--- src/rtl/toggle_cover_detect_pkg.sv ---
// toggle_cover_detect_pkg: shared toggle-coverage types, point-index helpers and popcount
package toggle_cover_detect_pkg;

    // Largest point vector any toggle-cover counter is expected to handle
    localparam int MAX_POINTS = 64;

    typedef enum logic {ARM, ACTIVE} state_e;

    // Rising transition of bit i lands at point i
    function automatic int rise_idx(input int i);
        return i;
    endfunction

    // Falling transition of bit i lands at point width+i
    function automatic int fall_idx(input int width, input int i);
        return width + i;
    endfunction

    function automatic logic [6:0] popcount(input logic [MAX_POINTS-1:0] v);
        logic [6:0] c;
        c = '0;
        for (int i = 0; i < MAX_POINTS; i++)
            c = c + 7'(v[i]);
        return c;
    endfunction

endpackage

--- src/rtl/toggle_cover_detect_if.sv ---
// toggle_cover_detect_if: control/sample inputs and coverage outputs of the toggle detector
interface toggle_cover_detect_if #(
    parameter int WIDTH = 6
);
    localparam int NP    = 2 * WIDTH;
    localparam int CNT_W = $clog2(NP + 1);

    logic             enable;
    logic             clear;
    logic [WIDTH-1:0] sig;
    logic [NP-1:0]    valid;
    logic [NP-1:0]    covered;
    logic [CNT_W-1:0] covered_cnt;
    logic             all_covered;

    modport master (
        output enable, clear, sig,
        input  valid, covered, covered_cnt, all_covered
    );

    modport slave (
        input  enable, clear, sig,
        output valid, covered, covered_cnt, all_covered
    );

endinterface

--- src/rtl/toggle_cover_detect_popcount.sv ---
// cover_popcount: number of set bits in an N-bit point vector
module cover_popcount
    import toggle_cover_detect_pkg::*;
#(
    parameter int N  = 12,
    parameter int CW = $clog2(N + 1)
) (
    input  logic [N-1:0]  vec_i,
    output logic [CW-1:0] cnt_o
);

    // Zero-extend into the shared popcount helper
    always_comb cnt_o = CW'(popcount(MAX_POINTS'(vec_i)));

endmodule

--- src/rtl/toggle_cover_detect.sv ---
// toggle_cover_detect: per-bit rise/fall detector with sticky coverage map and count
module toggle_cover_detect
    import toggle_cover_detect_pkg::*;
#(
    parameter int WIDTH     = 6,
    parameter int ONCE_ONLY = 1,
    parameter int NP        = 2 * WIDTH,
    parameter int CNT_W     = $clog2(NP + 1)
) (
    input  logic                 clk,
    input  logic                 rst,
    toggle_cover_detect_if.slave bus
);

    state_e           state_q, state_d;
    logic [WIDTH-1:0] prev_q;
    logic [NP-1:0]    valid_q, valid_d;
    logic [NP-1:0]    covered_q, covered_d;
    logic [CNT_W-1:0] cnt_q, cnt_d;
    logic             all_q;
    logic [NP-1:0]    hit;
    logic             det;

    // Count lags the map by one edge: it counts the map as currently registered
    cover_popcount #(.N(NP), .CW(CNT_W)) u_pop (
        .vec_i (covered_q),
        .cnt_o (cnt_d)
    );

    // Transition detection and next-state selection; clear drops any coincident toggle
    always_comb begin
        hit = '0;
        for (int i = 0; i < WIDTH; i++) begin
            hit[rise_idx(i)]        = bus.sig[i] & ~prev_q[i];
            hit[fall_idx(WIDTH, i)] = ~bus.sig[i] & prev_q[i];
        end
        det       = (state_q == ACTIVE) && bus.enable && !bus.clear;
        state_d   = bus.enable ? ACTIVE : ARM;
        valid_d   = !det ? '0 : (ONCE_ONLY != 0) ? (hit & ~covered_q) : hit;
        covered_d = bus.clear ? '0 : det ? (covered_q | hit) : covered_q;
    end

    // Arm/active state machine with all outputs registered
    always_ff @(posedge clk) begin
        if (rst) begin
            state_q   <= ARM;
            prev_q    <= '0;
            valid_q   <= '0;
            covered_q <= '0;
            cnt_q     <= '0;
            all_q     <= 1'b0;
        end else begin
            state_q   <= state_d;
            prev_q    <= bus.sig;
            valid_q   <= valid_d;
            covered_q <= covered_d;
            cnt_q     <= cnt_d;
            all_q     <= (cnt_d == CNT_W'(NP));
        end
    end

    assign bus.valid       = valid_q;
    assign bus.covered     = covered_q;
    assign bus.covered_cnt = cnt_q;
    assign bus.all_covered = all_q;

endmodule
--- src/flat_wrapper.sv ---
// flat-port wrapper written by rule: the top's interface ports become plain ports
module toggle_cover_detect_flat import toggle_cover_detect_pkg::*;
#(
    parameter int WIDTH     = 6,
    parameter int ONCE_ONLY = 1,
    parameter int NP        = 2 * WIDTH,
    parameter int CNT_W     = $clog2(NP + 1)
)
  (clk, rst, bus_enable, bus_clear, bus_sig, bus_valid, bus_covered, bus_covered_cnt, bus_all_covered);
  toggle_cover_detect_if #(.WIDTH(WIDTH)) bus_i ();
  input  logic clk;
  input  logic rst;
  input wire logic [$bits(bus_i.enable)-1:0] bus_enable;
  input wire logic [$bits(bus_i.clear)-1:0] bus_clear;
  input wire logic [$bits(bus_i.sig)-1:0] bus_sig;
  output wire logic [$bits(bus_i.valid)-1:0] bus_valid;
  output wire logic [$bits(bus_i.covered)-1:0] bus_covered;
  output wire logic [$bits(bus_i.covered_cnt)-1:0] bus_covered_cnt;
  output wire logic [$bits(bus_i.all_covered)-1:0] bus_all_covered;
  assign bus_i.enable = bus_enable;
  assign bus_i.clear = bus_clear;
  assign bus_i.sig = bus_sig;
  assign bus_valid = bus_i.valid;
  assign bus_covered = bus_i.covered;
  assign bus_covered_cnt = bus_i.covered_cnt;
  assign bus_all_covered = bus_i.all_covered;
  toggle_cover_detect #(.WIDTH(WIDTH), .ONCE_ONLY(ONCE_ONLY), .NP(NP), .CNT_W(CNT_W)) u_core (.clk(clk), .rst(rst), .bus(bus_i));
endmodule
--- config.mk ---
export PLATFORM = asap7
export DESIGN_NAME = toggle_cover_detect_flat
export DESIGN_NICKNAME = d
export VERILOG_FILES = /design/src/rtl/toggle_cover_detect_pkg.sv /design/src/rtl/toggle_cover_detect_if.sv /design/src/rtl/toggle_cover_detect_popcount.sv /design/src/rtl/toggle_cover_detect.sv /design/src/flat_wrapper.sv
export SDC_FILE = /design/constraint.sdc
export NUM_CORES = 1
export LEC_CHECK = 0
export ABC_AREA = 0
export BUFFER_PORTS_ARGS = -buffer_cell BUFx3_ASAP7_75t_R
export CORE_ASPECT_RATIO = 1.5
export CORE_UTILIZATION = 54
export CORNER = BC
export DETAILED_ROUTE_END_ITERATION = 8
export GPL_ROUTABILITY_DRIVEN = 1
export GPL_TIMING_DRIVEN = 1
export PLACE_DENSITY = 0.77
export SYNTH_ARGS = -nofsm -noshare
export SYNTH_HDL_FRONTEND = slang
export SYNTH_SLANG_ARGS = --single-unit
--- constraint.sdc ---
# times in ps, capacitances in fF
create_clock -name clk -period 426 [get_ports clk]
set_input_delay 21.3 -clock clk [delete_from_list [all_inputs] [get_ports clk]]
set_output_delay 21.3 -clock clk [all_outputs]
set_load 10 [all_outputs]
Yosys cells after proc, flatten, opt, wreduce, memory -nomap -nowiden
Cells that the tools add are included.
- bits in registers: 36
- input bits: 10
- word-level logic and storage cells: 52
- eq/ne operators: 1
- multiplexer cells: 1
- reductions and logical operators: 5
- $add $sub $neg: 11
- bitwise logic cells: 28
- operators by type and width (kind ; count):
    adder 4 x 1 -> 4 bit ; 8
    NOT 1 bit ; 13
    bitwise AND 1 bit ; 12
    bitwise AND 12 bit ; 1
    NOT 12 bit ; 1
    bitwise OR 12 bit ; 1
    adder 3 x 1 -> 4 bit ; 1
    == test 4 bit, second input constant ; 1
    OR reduction 2 bit ; 2
    adder 2 x 1 -> 3 bit ; 1
    adder 1 x 1 -> 2 bit ; 1
    logical AND 1 bit ; 2
    zero test 1 bit ; 1
    two-way mux 1 bit ; 1

Depth between registers and ports, before layout
Gate-level depths: netlist (run 1).
- depth after elaboration: 12
- mapped depth: 12
- gate-level depth less buffers: 12

By module
From an unflattened synthesis (run 1), not the netlist that was laid out.
- cell total of the unflattened synthesis: 145
- area total of the unflattened synthesis: 20.427 um^2
- modules (own cells, without submodules) (module ; area an instance (um^2) ; sequential area each (um^2) ; cells an instance ; times used):
    toggle_cover_detect ; 17.059 ; 10.498 ; 116 ; 1
    cover_popcount ; 3.368 ; 0.000 ; 29 ; 1

Worst setup path after synthesis (run 1)
No wires, ideal clock.
- kind: reg2reg
- start point: register u_core.covered_q[1] (netlist: u_core.bus.covered[1])
- end point: register u_core.cnt_q[2] (netlist: u_core.bus.covered_cnt[2])
- setup time: 15.1 ps
- buffers on the path: 0
- stages on the path, launching flop included: 13
- slack: -21.1 ps
- clock period less this slack: 447.1 ps
- arrival time: 432.1 ps
- path through: DFFHQNx1 INVx1 FAx1 FAx1 INVx1 FAx1 FAx1 NOR2x1 INVx1 FAx1 XNOR2x2 OA21x2 OA21x2
- longest elaborated chain between the ends: 11
- ends and longest elaborated chain (element ; line ; RTL):
    from (decl) ; toggle_cover_detect.sv:18 ; logic [NP-1:0] covered_q, covered_d;
    from (signal assigned) ; toggle_cover_detect.sv:56 ; covered_q <= covered_d;
    adder 1 x 1 -> 2 bit ; toggle_cover_detect_pkg.sv:23 ; c = c + 7'(v[i]);
    adder 2 x 1 -> 3 bit ; toggle_cover_detect_pkg.sv:23 ;
    adder 3 x 1 -> 4 bit ; toggle_cover_detect_pkg.sv:23 ;
    adder 4 x 1 -> 4 bit (8 in a row) ; toggle_cover_detect_pkg.sv:23 ;
    to (signal assigned) ; toggle_cover_detect.sv:57 ; cnt_q <= cnt_d;
    to (decl) ; toggle_cover_detect.sv:19 ; logic [CNT_W-1:0] cnt_q, cnt_d;
Every way passes these cells.
A chain may end at the register's enable or synchronous reset.

Final worst setup path (run 1)
- start point: register u_core.covered_q[7] (netlist: u_core.bus.covered[7])
- end point: register u_core.cnt_q[2] (netlist: u_core.bus.covered_cnt[2])
- longest elaborated chain between the ends: 5
- ends and longest elaborated chain (element ; line):
    adder 4 x 1 -> 4 bit (5 in a row) ; toggle_cover_detect_pkg.sv:23
Every way passes these cells.

==> impl_metrics.py, run 1 <==
metrics = {
    "sta": {
        "min_period_over_period_pct": 95.2,
        "finalCriticalPeriod_ps": 406,
        "tightest_slew_ps": 138,
        "fmax_mhz": 2470,
        "relSlewSlack_pct": 56.9,
        "skew_ps": 2.68,
        "hold_viol": 0,
        "finalSetupViolations": 0,
        "rsz0062_at_grt": "false",
        "slew_viol_final": 0,
        "worst_slack_ps": 20.5,
    },
    "drt": {
        "vias": 1499,
        "drc": 0,
        "dr_wl_m3_um": 215,
        "wl_m2_um": 124,
        "first_iter_violations": 49,
        "vias_per_cell": 5.57,
        "drtPass1Iterations": 2,
        "wl_per_cell_um": 1.49,
        "antenna_left": 0,
        "wl_um": 400,
        "m4_wirelength_um": 41,
    },
    "logic_synthesis": {
        "yosysWarnings": 1,
        "synth-simple-area-share_pct": 22.9,
        "synth_comb_area_leader": "simple AND/OR/NAND/NOR gates",
        "syn_area_per_cell_um2": 0.136,
        "syn_inst": 164,
        "synthAdderAreaFrac_pct": 6.38,
        "syn_nets": 181,
        "synthesis.area_um2": 22.4,
        "netlist-cell-type-count": 24,
        "synth_compound_area_share_pct": 10.4,
        "ys_seq_area_share_pct": 46.9,
        "ys_seq_elements": 36,
        "synth-xor-area-share_pct": 2.15,
    },
    "worst_setup_path": {
        "cpLargestDelayFamily": "adder cells",
        "cpMostUsedCell": "FAx1",
        "r2r_start": "u_core.bus.covered[7]",
        "max_stage_delay_ps": 55,
        "startpoint": "u_core.bus.covered[7]",
        "startpoint_type": "register",
        "crit_fanout": 4,
        "path_class": "register to register",
        "cp.required_ps": 456,
        "slowest_stage": "FAx1",
        "end_kind": "register",
        "crit_path_cell_trace": "FAx1 > INVx1 > FAx1 > INVx1 > FAx1 > FAx1 > BUFx3 > NOR2x1 > INVx1 > FAx1 > XNOR2x2 > OA21x2 > OA21x2",
        "worstPathArrival_ps": 436,
        "r2r_end": "u_core.bus.covered_cnt[2]",
        "cp.buffers_inverters": 4,
        "regToRegSetupSlack_ps": 20,
        "worst-r2r-cell-count": 13,
    },
    "pwr": {
        "power_density_nw_per_um2": 7730,
        "p_leak_uw": 0.0174,
        "p_int_uw": 163,
        "swShare_pct": 24.9,
        "seqPwrFrac_pct": 60.2,
        "irDropWorstVdd_v": 0.00364,
        "clkPwrFrac_pct": 31.2,
        "power_switching_uw": 54.1,
        "combPwrFrac_pct": 8.6,
    },
    "placed_design": {
        "placedCellCount": 249,
        "gp_congestion": 0.517,
        "dpl.hpwl_um": 302,
        "io_buffers": 38,
        "dp_worst_setup_slack_ps": -9.50,
    },
    "floorplanning": {
        "io_pins": 39,
        "dieHeight_um": 9.88,
        "fp-row-count": 28,
        "die_area_um2": 71.7,
        "fp.dieW_um": 7.26,
        "start_util_pct": 57.1,
        "core_um2": 39.2,
    },
    "clock_network": {
        "clockRootBuffer": "BUFx2",
        "clk_latency_ps": 37,
        "cts_resized": 0,
        "clockBufferDepth": 2,
        "numCtsBuffers": 5,
        "clk_pin_slew_ps": 24,
        "htree_levels": 2,
        "cts_tree": "built",
        "clock-sinks": 36,
    },
    "layout": {
        "final_layout_size_suffix_gt1_share_pct": 38.5,
        "n_antenna_cell": 0,
        "area_delta_synth_final_pct": 25.8,
        "layout.nets": 229,
        "layoutNonFillerInstCount": 269,
    },
    "worst_hold_path": {
        "min_to": "u_core.bus.valid[2]",
        "holdPathStages": 3,
        "hold_path.class": "primary input to register",
        "worstHoldStart": "bus_sig[2]",
    },
    "grt": {
        "grt_max_degree": 14,
        "grt_pass1_vias": 1470,
        "grt_pass1_wl_um": 653,
        "grtUsageTotal_pct": 7.23,
        "grt.overflow.total": 0,
    },
    "job": {
        "cap_violations": 0,
    },
    "run_status": {
        "status": "completed",
    },
}
layout by cell type, fill, tap and decap left out:
cell	count
AND4x1	6
FAx1	7
NOR2x1	8
OR2x2	1
OR5x1	6
OA31x2	1
NAND2x1	6
AND5x1	1
OA211x2	2
AND3x1	6
AOI211x1	1
XOR2x2	2
XNOR2x2	1
OR4x1	6
AOI21x1	12
INVx1	35
NOR3x2	1
DFFHQNx1	36
OA21x2	3
NOR3x1	1
BUFx3	43
BUFx4f	1
INVx2	4
AND2x2	9
BUFx2	14
worst min-delay path: stages:
cell and delay (ps):
BUFx2 11, BUFx3 14, AND4x1 12
flip-flops by register name, indices dropped and copies added (netlist names):
register and cells:
u_core.bus.covered 12, u_core.bus.valid 12, u_core.prev_q 6, u_core.bus.covered_cnt 4, u_core.bus.all_covered 1, u_core.state_q 1
area by class of cell:
type / instances / area (µm²)
well taps: 56 / 1.63
clock buffers: 8 / 0.627
repair buffers: 50 / 4.27
fillers: 204 / 11.0
multi-input cells: 80 / 9.36
inverters: 39 / 1.76
flip-flops and latches: 36 / 10.5
per-layer routing:
layer  track usage (%)  share of wire (%)
M6                   0                  0
M3                15.8                 54
M4                3.58                 10
M5                2.91                4.5
M7                   0                  0
M2                12.6                 31
synth_stat cells, drive strengths merged:
| cell type | number | area share (%) |
|---|---|---|
| OR4 | 6 | 2.7 |
| XOR2 | 2 | 1.4 |
| AND5 | 1 | 0.52 |
| AND4 | 6 | 2.7 |
| AOI21 | 12 | 6.3 |
| AND2 | 9 | 3.5 |
| AND3 | 6 | 2.3 |
| OA211 | 2 | 1.0 |
| NOR3 | 2 | 2.0 |
| OR5 | 6 | 3.1 |
| OA21 | 3 | 1.4 |
| AOI211 | 1 | 0.78 |
| XNOR2 | 1 | 0.72 |
| FA | 7 | 6.4 |
| BUF | 9 | 3.6 |
| DFFHQN | 36 | 47 |
| OA31 | 1 | 0.98 |
| INV | 39 | 7.7 |
| NOR2 | 8 | 3.1 |
| OR2 | 1 | 0.39 |
| NAND2 | 6 | 2.3 |
cells by family (layout without fill, tap and decap cells):
kind of cell,count (synthesis),after routing
AO/OA/AOI/OAI,19,19
XOR/XNOR,3,3
adder cells (fa/ha/maj),7,7
buffers and inverters,48,97
flip-flops,36,36
AND/OR/NAND/NOR,51,51
per-stage QoR:
step / cell area, µm² / total power [µW] / hold slack [ps] / util, % / setup TNS, ps
2_1_floorplan: 22.4 / 148 / 22.0 / - / 0
3_3_place_gp: 26.6 / 153 / 36.9 / 67.8 / 0
3_5_place_dp: 26.6 / 153 / 37.1 / 67.8 / -9.50
4_1_cts: 28.0 / 218 / 6.52 / 71.4 / 0
5_1_grt: 28.2 / 222 / 5.84 / 71.8 / 0
6_report: 28.2 / 218 / 7.05 / 71.8 / 0
power by group through the flow:
stage	Combinational, µW	Sequential [µW]	Clock, µW
6_report	18.8	131	67.8
5_1_grt	19.6	131	71.4
4_1_cts	18.7	131	68.4
3_5_place_dp	16.7	136	0
3_3_place_gp	16.5	136	0
2_1_floorplan	12.6	135	0
repair_timing:
item / 4_1_cts / 5_1_grt
endpoints found under the setup margin: 1 / 1
hold buffers: 7 / 0
pin swaps: 1 / 4
hold endpoints to repair: 18 / 0
setup buffers: 3 / 2
worst max path at each step:
stage / slack [ps] / cells past startpoint / endpoint
2_1_floorplan: 1 / 12 / u_core.bus.covered_cnt[2]
3_3_place_gp: 13 / 12 / u_core.bus.covered_cnt[2]
3_5_place_dp: -10 / 12 / u_core.bus.covered_cnt[2]
4_1_cts: 17 / 13 / u_core.bus.covered_cnt[2]
5_1_grt: 7 / 13 / u_core.bus.covered_cnt[2]
6_report: 20 / 13 / u_core.bus.covered_cnt[2]
No activity file was read; power rests on OpenSTA's default activity.
==> run 2: changes to the inputs <==
--- a/config.mk
+++ b/config.mk
@@ -10,3 +10,3 @@
 export CORE_ASPECT_RATIO = 1.5
-export CORE_UTILIZATION = 54
+export CORE_UTILIZATION = 53
 export CORNER = BC
@@ -18,2 +18,4 @@
 export SYNTH_HDL_FRONTEND = slang
+export SYNTH_HIERARCHICAL = 1
+export SYNTH_MINIMUM_KEEP_SIZE = 0
 export SYNTH_SLANG_ARGS = --single-unit
--- a/constraint.sdc
+++ b/constraint.sdc
@@ -4,2 +4,2 @@
 set_output_delay 21.3 -clock clk [all_outputs]
-set_load 10 [all_outputs]
+set_load 5 [all_outputs]
==> run 2 against run 1 <==
Effect of this change:
- worst hold slack worse by 0.95 ps
- largest cell class unchanged
- clock power is 4.0% higher
- combinational power is 12% lower
- cell area is 7.4% lower
- critical endpoint is now u_core/bus.all_covered
- power is 0.28% lower
- clock skew is 1.2 ps higher
- global-route usage is 0.71 points lower
- register-to-register slack hardly changed
- non-clock buffer count is 5 lower
- via count is 16% lower
- worst setup slack worse by 0.45 ps
- first-iteration DRC count is 65% lower
==> impl_metrics.py, run 2 <==
metrics = {
    "run_status": {
        "status": "completed",
    },
    "drt": {
        "drc": 0,
        "wl_um": 331,
        "first_iter_violations": 17,
        "vias": 1258,
        "wl_per_cell_um": 1.33,
        "antenna_left": 0,
        "m4_wirelength_um": 29,
        "drtPass1Iterations": 3,
        "dr_wl_m3_um": 179,
        "vias_per_cell": 5.07,
        "wl_m2_um": 105,
    },
    "clock_network": {
        "cts_resized": 0,
        "cts_setup_buffers": 0,
        "htree_levels": 2,
        "numCtsBuffers": 5,
        "clockBufferDepth": 2,
        "cts_tree": "built",
        "clk_pin_slew_ps": 25,
        "clk_latency_ps": 38,
        "clockRootBuffer": "BUFx2",
        "clock-sinks": 36,
        "holdBufCountCts": 7,
    },
    "sta": {
        "relSlewSlack_pct": 74.4,
        "tightest_slew_ps": 82.0,
        "slew_viol_final": 0,
        "hold_ws_ps": 6.10,
        "fmax_mhz": 2460,
        "hold_viol": 0,
        "rsz0062_at_grt": "false",
        "finalCriticalPeriod_ps": 406,
        "min_period_over_period_pct": 95.3,
        "finalSetupViolations": 0,
        "skew_ps": 3.91,
        "finalSetupTns_ps": 0,
    },
    "worst_setup_path": {
        "crit_fanout": 3,
        "end_kind": "register",
        "startpoint_type": "register",
        "worstPathArrival_ps": 435,
        "path_class": "register to register",
        "cp.required_ps": 455,
    },
    "pwr": {
        "p_leak_uw": 0.0169,
        "total_power_uw": 217,
        "power_density_nw_per_um2": 8320,
        "irDropWorstVdd_v": 0.00343,
    },
    "grt": {
        "grtUsageTotal_pct": 6.51,
        "grt_pass1_wl_um": 548,
        "grt.overflow.total": 0,
        "grt_pass1_vias": 1332,
        "grt_max_degree": 25,
    },
    "logic_synthesis": {
        "ys_seq_elements": 36,
        "synth_area_leaders": "DFFHQNx1, INVx1, FAx1",
        "yosysWarnings": 34,
        "synth_top_area_share_pct": 51.4,
        "syn_area_per_cell_um2": 0.141,
        "syn_nets": 162,
        "synthesis.area_um2": 20.4,
        "yosysTopAreaCell": "DFFHQNx1",
        "yosysMostFrequentCell": "INVx1",
        "synthArstFlopShare_pct": 0,
        "synthFlopType": "DFFHQNx1",
        "ys_seq_area_share_pct": 51.4,
        "ys_top_cells_by_count": "INVx1, DFFHQNx1, AND2x2, FAx1, NOR2x1",
        "netlist-cell-type-count": 24,
        "syn_inst": 145,
    },
    "job": {
        "cap_violations": 0,
    },
    "layout": {
        "fillerInstances": 192,
        "mostFrequentLayoutCells": "INVx1, BUFx3, DFFHQNx1, BUFx2, AND2x2",
        "layout.nets": 210,
        "n_antenna_cell": 0,
        "area_delta_synth_final_pct": 27.6,
        "layoutNonFillerInstCount": 248,
        "layout_commonest_cell": "INVx1",
        "utilization_pct": 71.2,
        "final_layout_size_suffix_gt1_share_pct": 42.8,
    },
    "worst_hold_path": {
        "hold_path.class": "primary input to register",
    },
    "placed_design": {
        "placedCellCount": 233,
        "dpl.hpwl_um": 262,
        "io_buffers": 38,
        "gp_congestion": 0.520,
    },
    "floorplanning": {
        "core_um2": 36.6,
        "start_util_pct": 55.8,
        "fp-row-count": 27,
        "io_pins": 39,
        "fp.dieW_um": 7.07,
        "dieHeight_um": 9.60,
        "die_area_um2": 67.9,
    },
}
run 2: changes by cell type after synthesis, sizes merged, moves of 3 or more:
| cell | delta |
|---|---|
| AOI21 | -12 |
| INV | +3 |
| OR5 | -6 |
| OR4 | -6 |
| BUF | -5 |
| AO22 | +6 |
| NAND2 | -5 |
| AO32 | +6 |
run 2: per-stage QoR:
| stage | instance area (µm²) | setup slack, ps |
|---|---|---|
| CTS | 26.1 | 19.2 |
| detailed placement | 24.9 | 18.9 |
| global route | 26.1 | 0.771 |
| global placement | 24.9 | 33.6 |
| floorplan | 20.4 | 21.1 |
| finish | 26.1 | 20.0 |
run 2: path summary, 6_finish.rpt:
| path | start | to | slack (ps) | cells after the start |
|---|---|---|---|---|
| hold reg to reg | u_core/bus.covered[11] | u_core/bus.valid[11] | 37 | 1 |
| hold / removal | bus_enable | u_core/state_q | 6 | 3 |
| setup reg to reg | u_core/bus.covered[1] | u_core/bus.all_covered | 20 | 12 |
| setup / recovery | u_core/bus.covered[1] | u_core/bus.all_covered | 20 | 12 |
run 2: cells by family after synthesis:
kind of cell | synth area share (%)
buffers and inverters | 11.3
DFF | 51.4
and+or+nand+nor | 17.1
AOI/OAI and AO/OA | 9.42
adders and majority gates | 7.64
xor gates and xnor gates | 3.21
run 2: area by class of cell:
type                       instances  area [µm²]  area share (%)
multi-input combinational         63        7.63            29.3
sequential                        36        10.5            40.3
clock buffer                       7       0.598            2.29
clock inverter                     1      0.0729           0.280
inverter                          42        1.87            7.16
timing repair buffer              45        3.83            14.7
tap                               54        1.57            6.04
run 2: critical path, stage by stage, from the launching register on:
cell and delay (ps):
DFFHQNx1 41, INVx1 17, FAx1 51, FAx1 49
INVx1 12, FAx1 51, FAx1 64, INVx1 14
NAND2x1 14, FAx1 20, XNOR2x2 27, XNOR2x1 17
AND3x1 18
run 2: per-layer routing:
| metal | share of wire (%) | GRT usage, % |
|---|---|---|
| M2 | 32 | 10.7 |
| M4 | 8.8 | 3.08 |
| M3 | 54 | 14.7 |
| M5 | 5.1 | 3.13 |
| M6 | 0 | 0 |
| M7 | 0 | 0 |
run 2: where the power goes:
part           switching, µW  internal [µW]  leakage [µW]  total (µW)
clock network           42.2           28.3      0.000440        70.5
registers               1.46            128       0.00590         130
logic                   8.48           7.98        0.0105        16.5
total                   52.1            165        0.0169         217
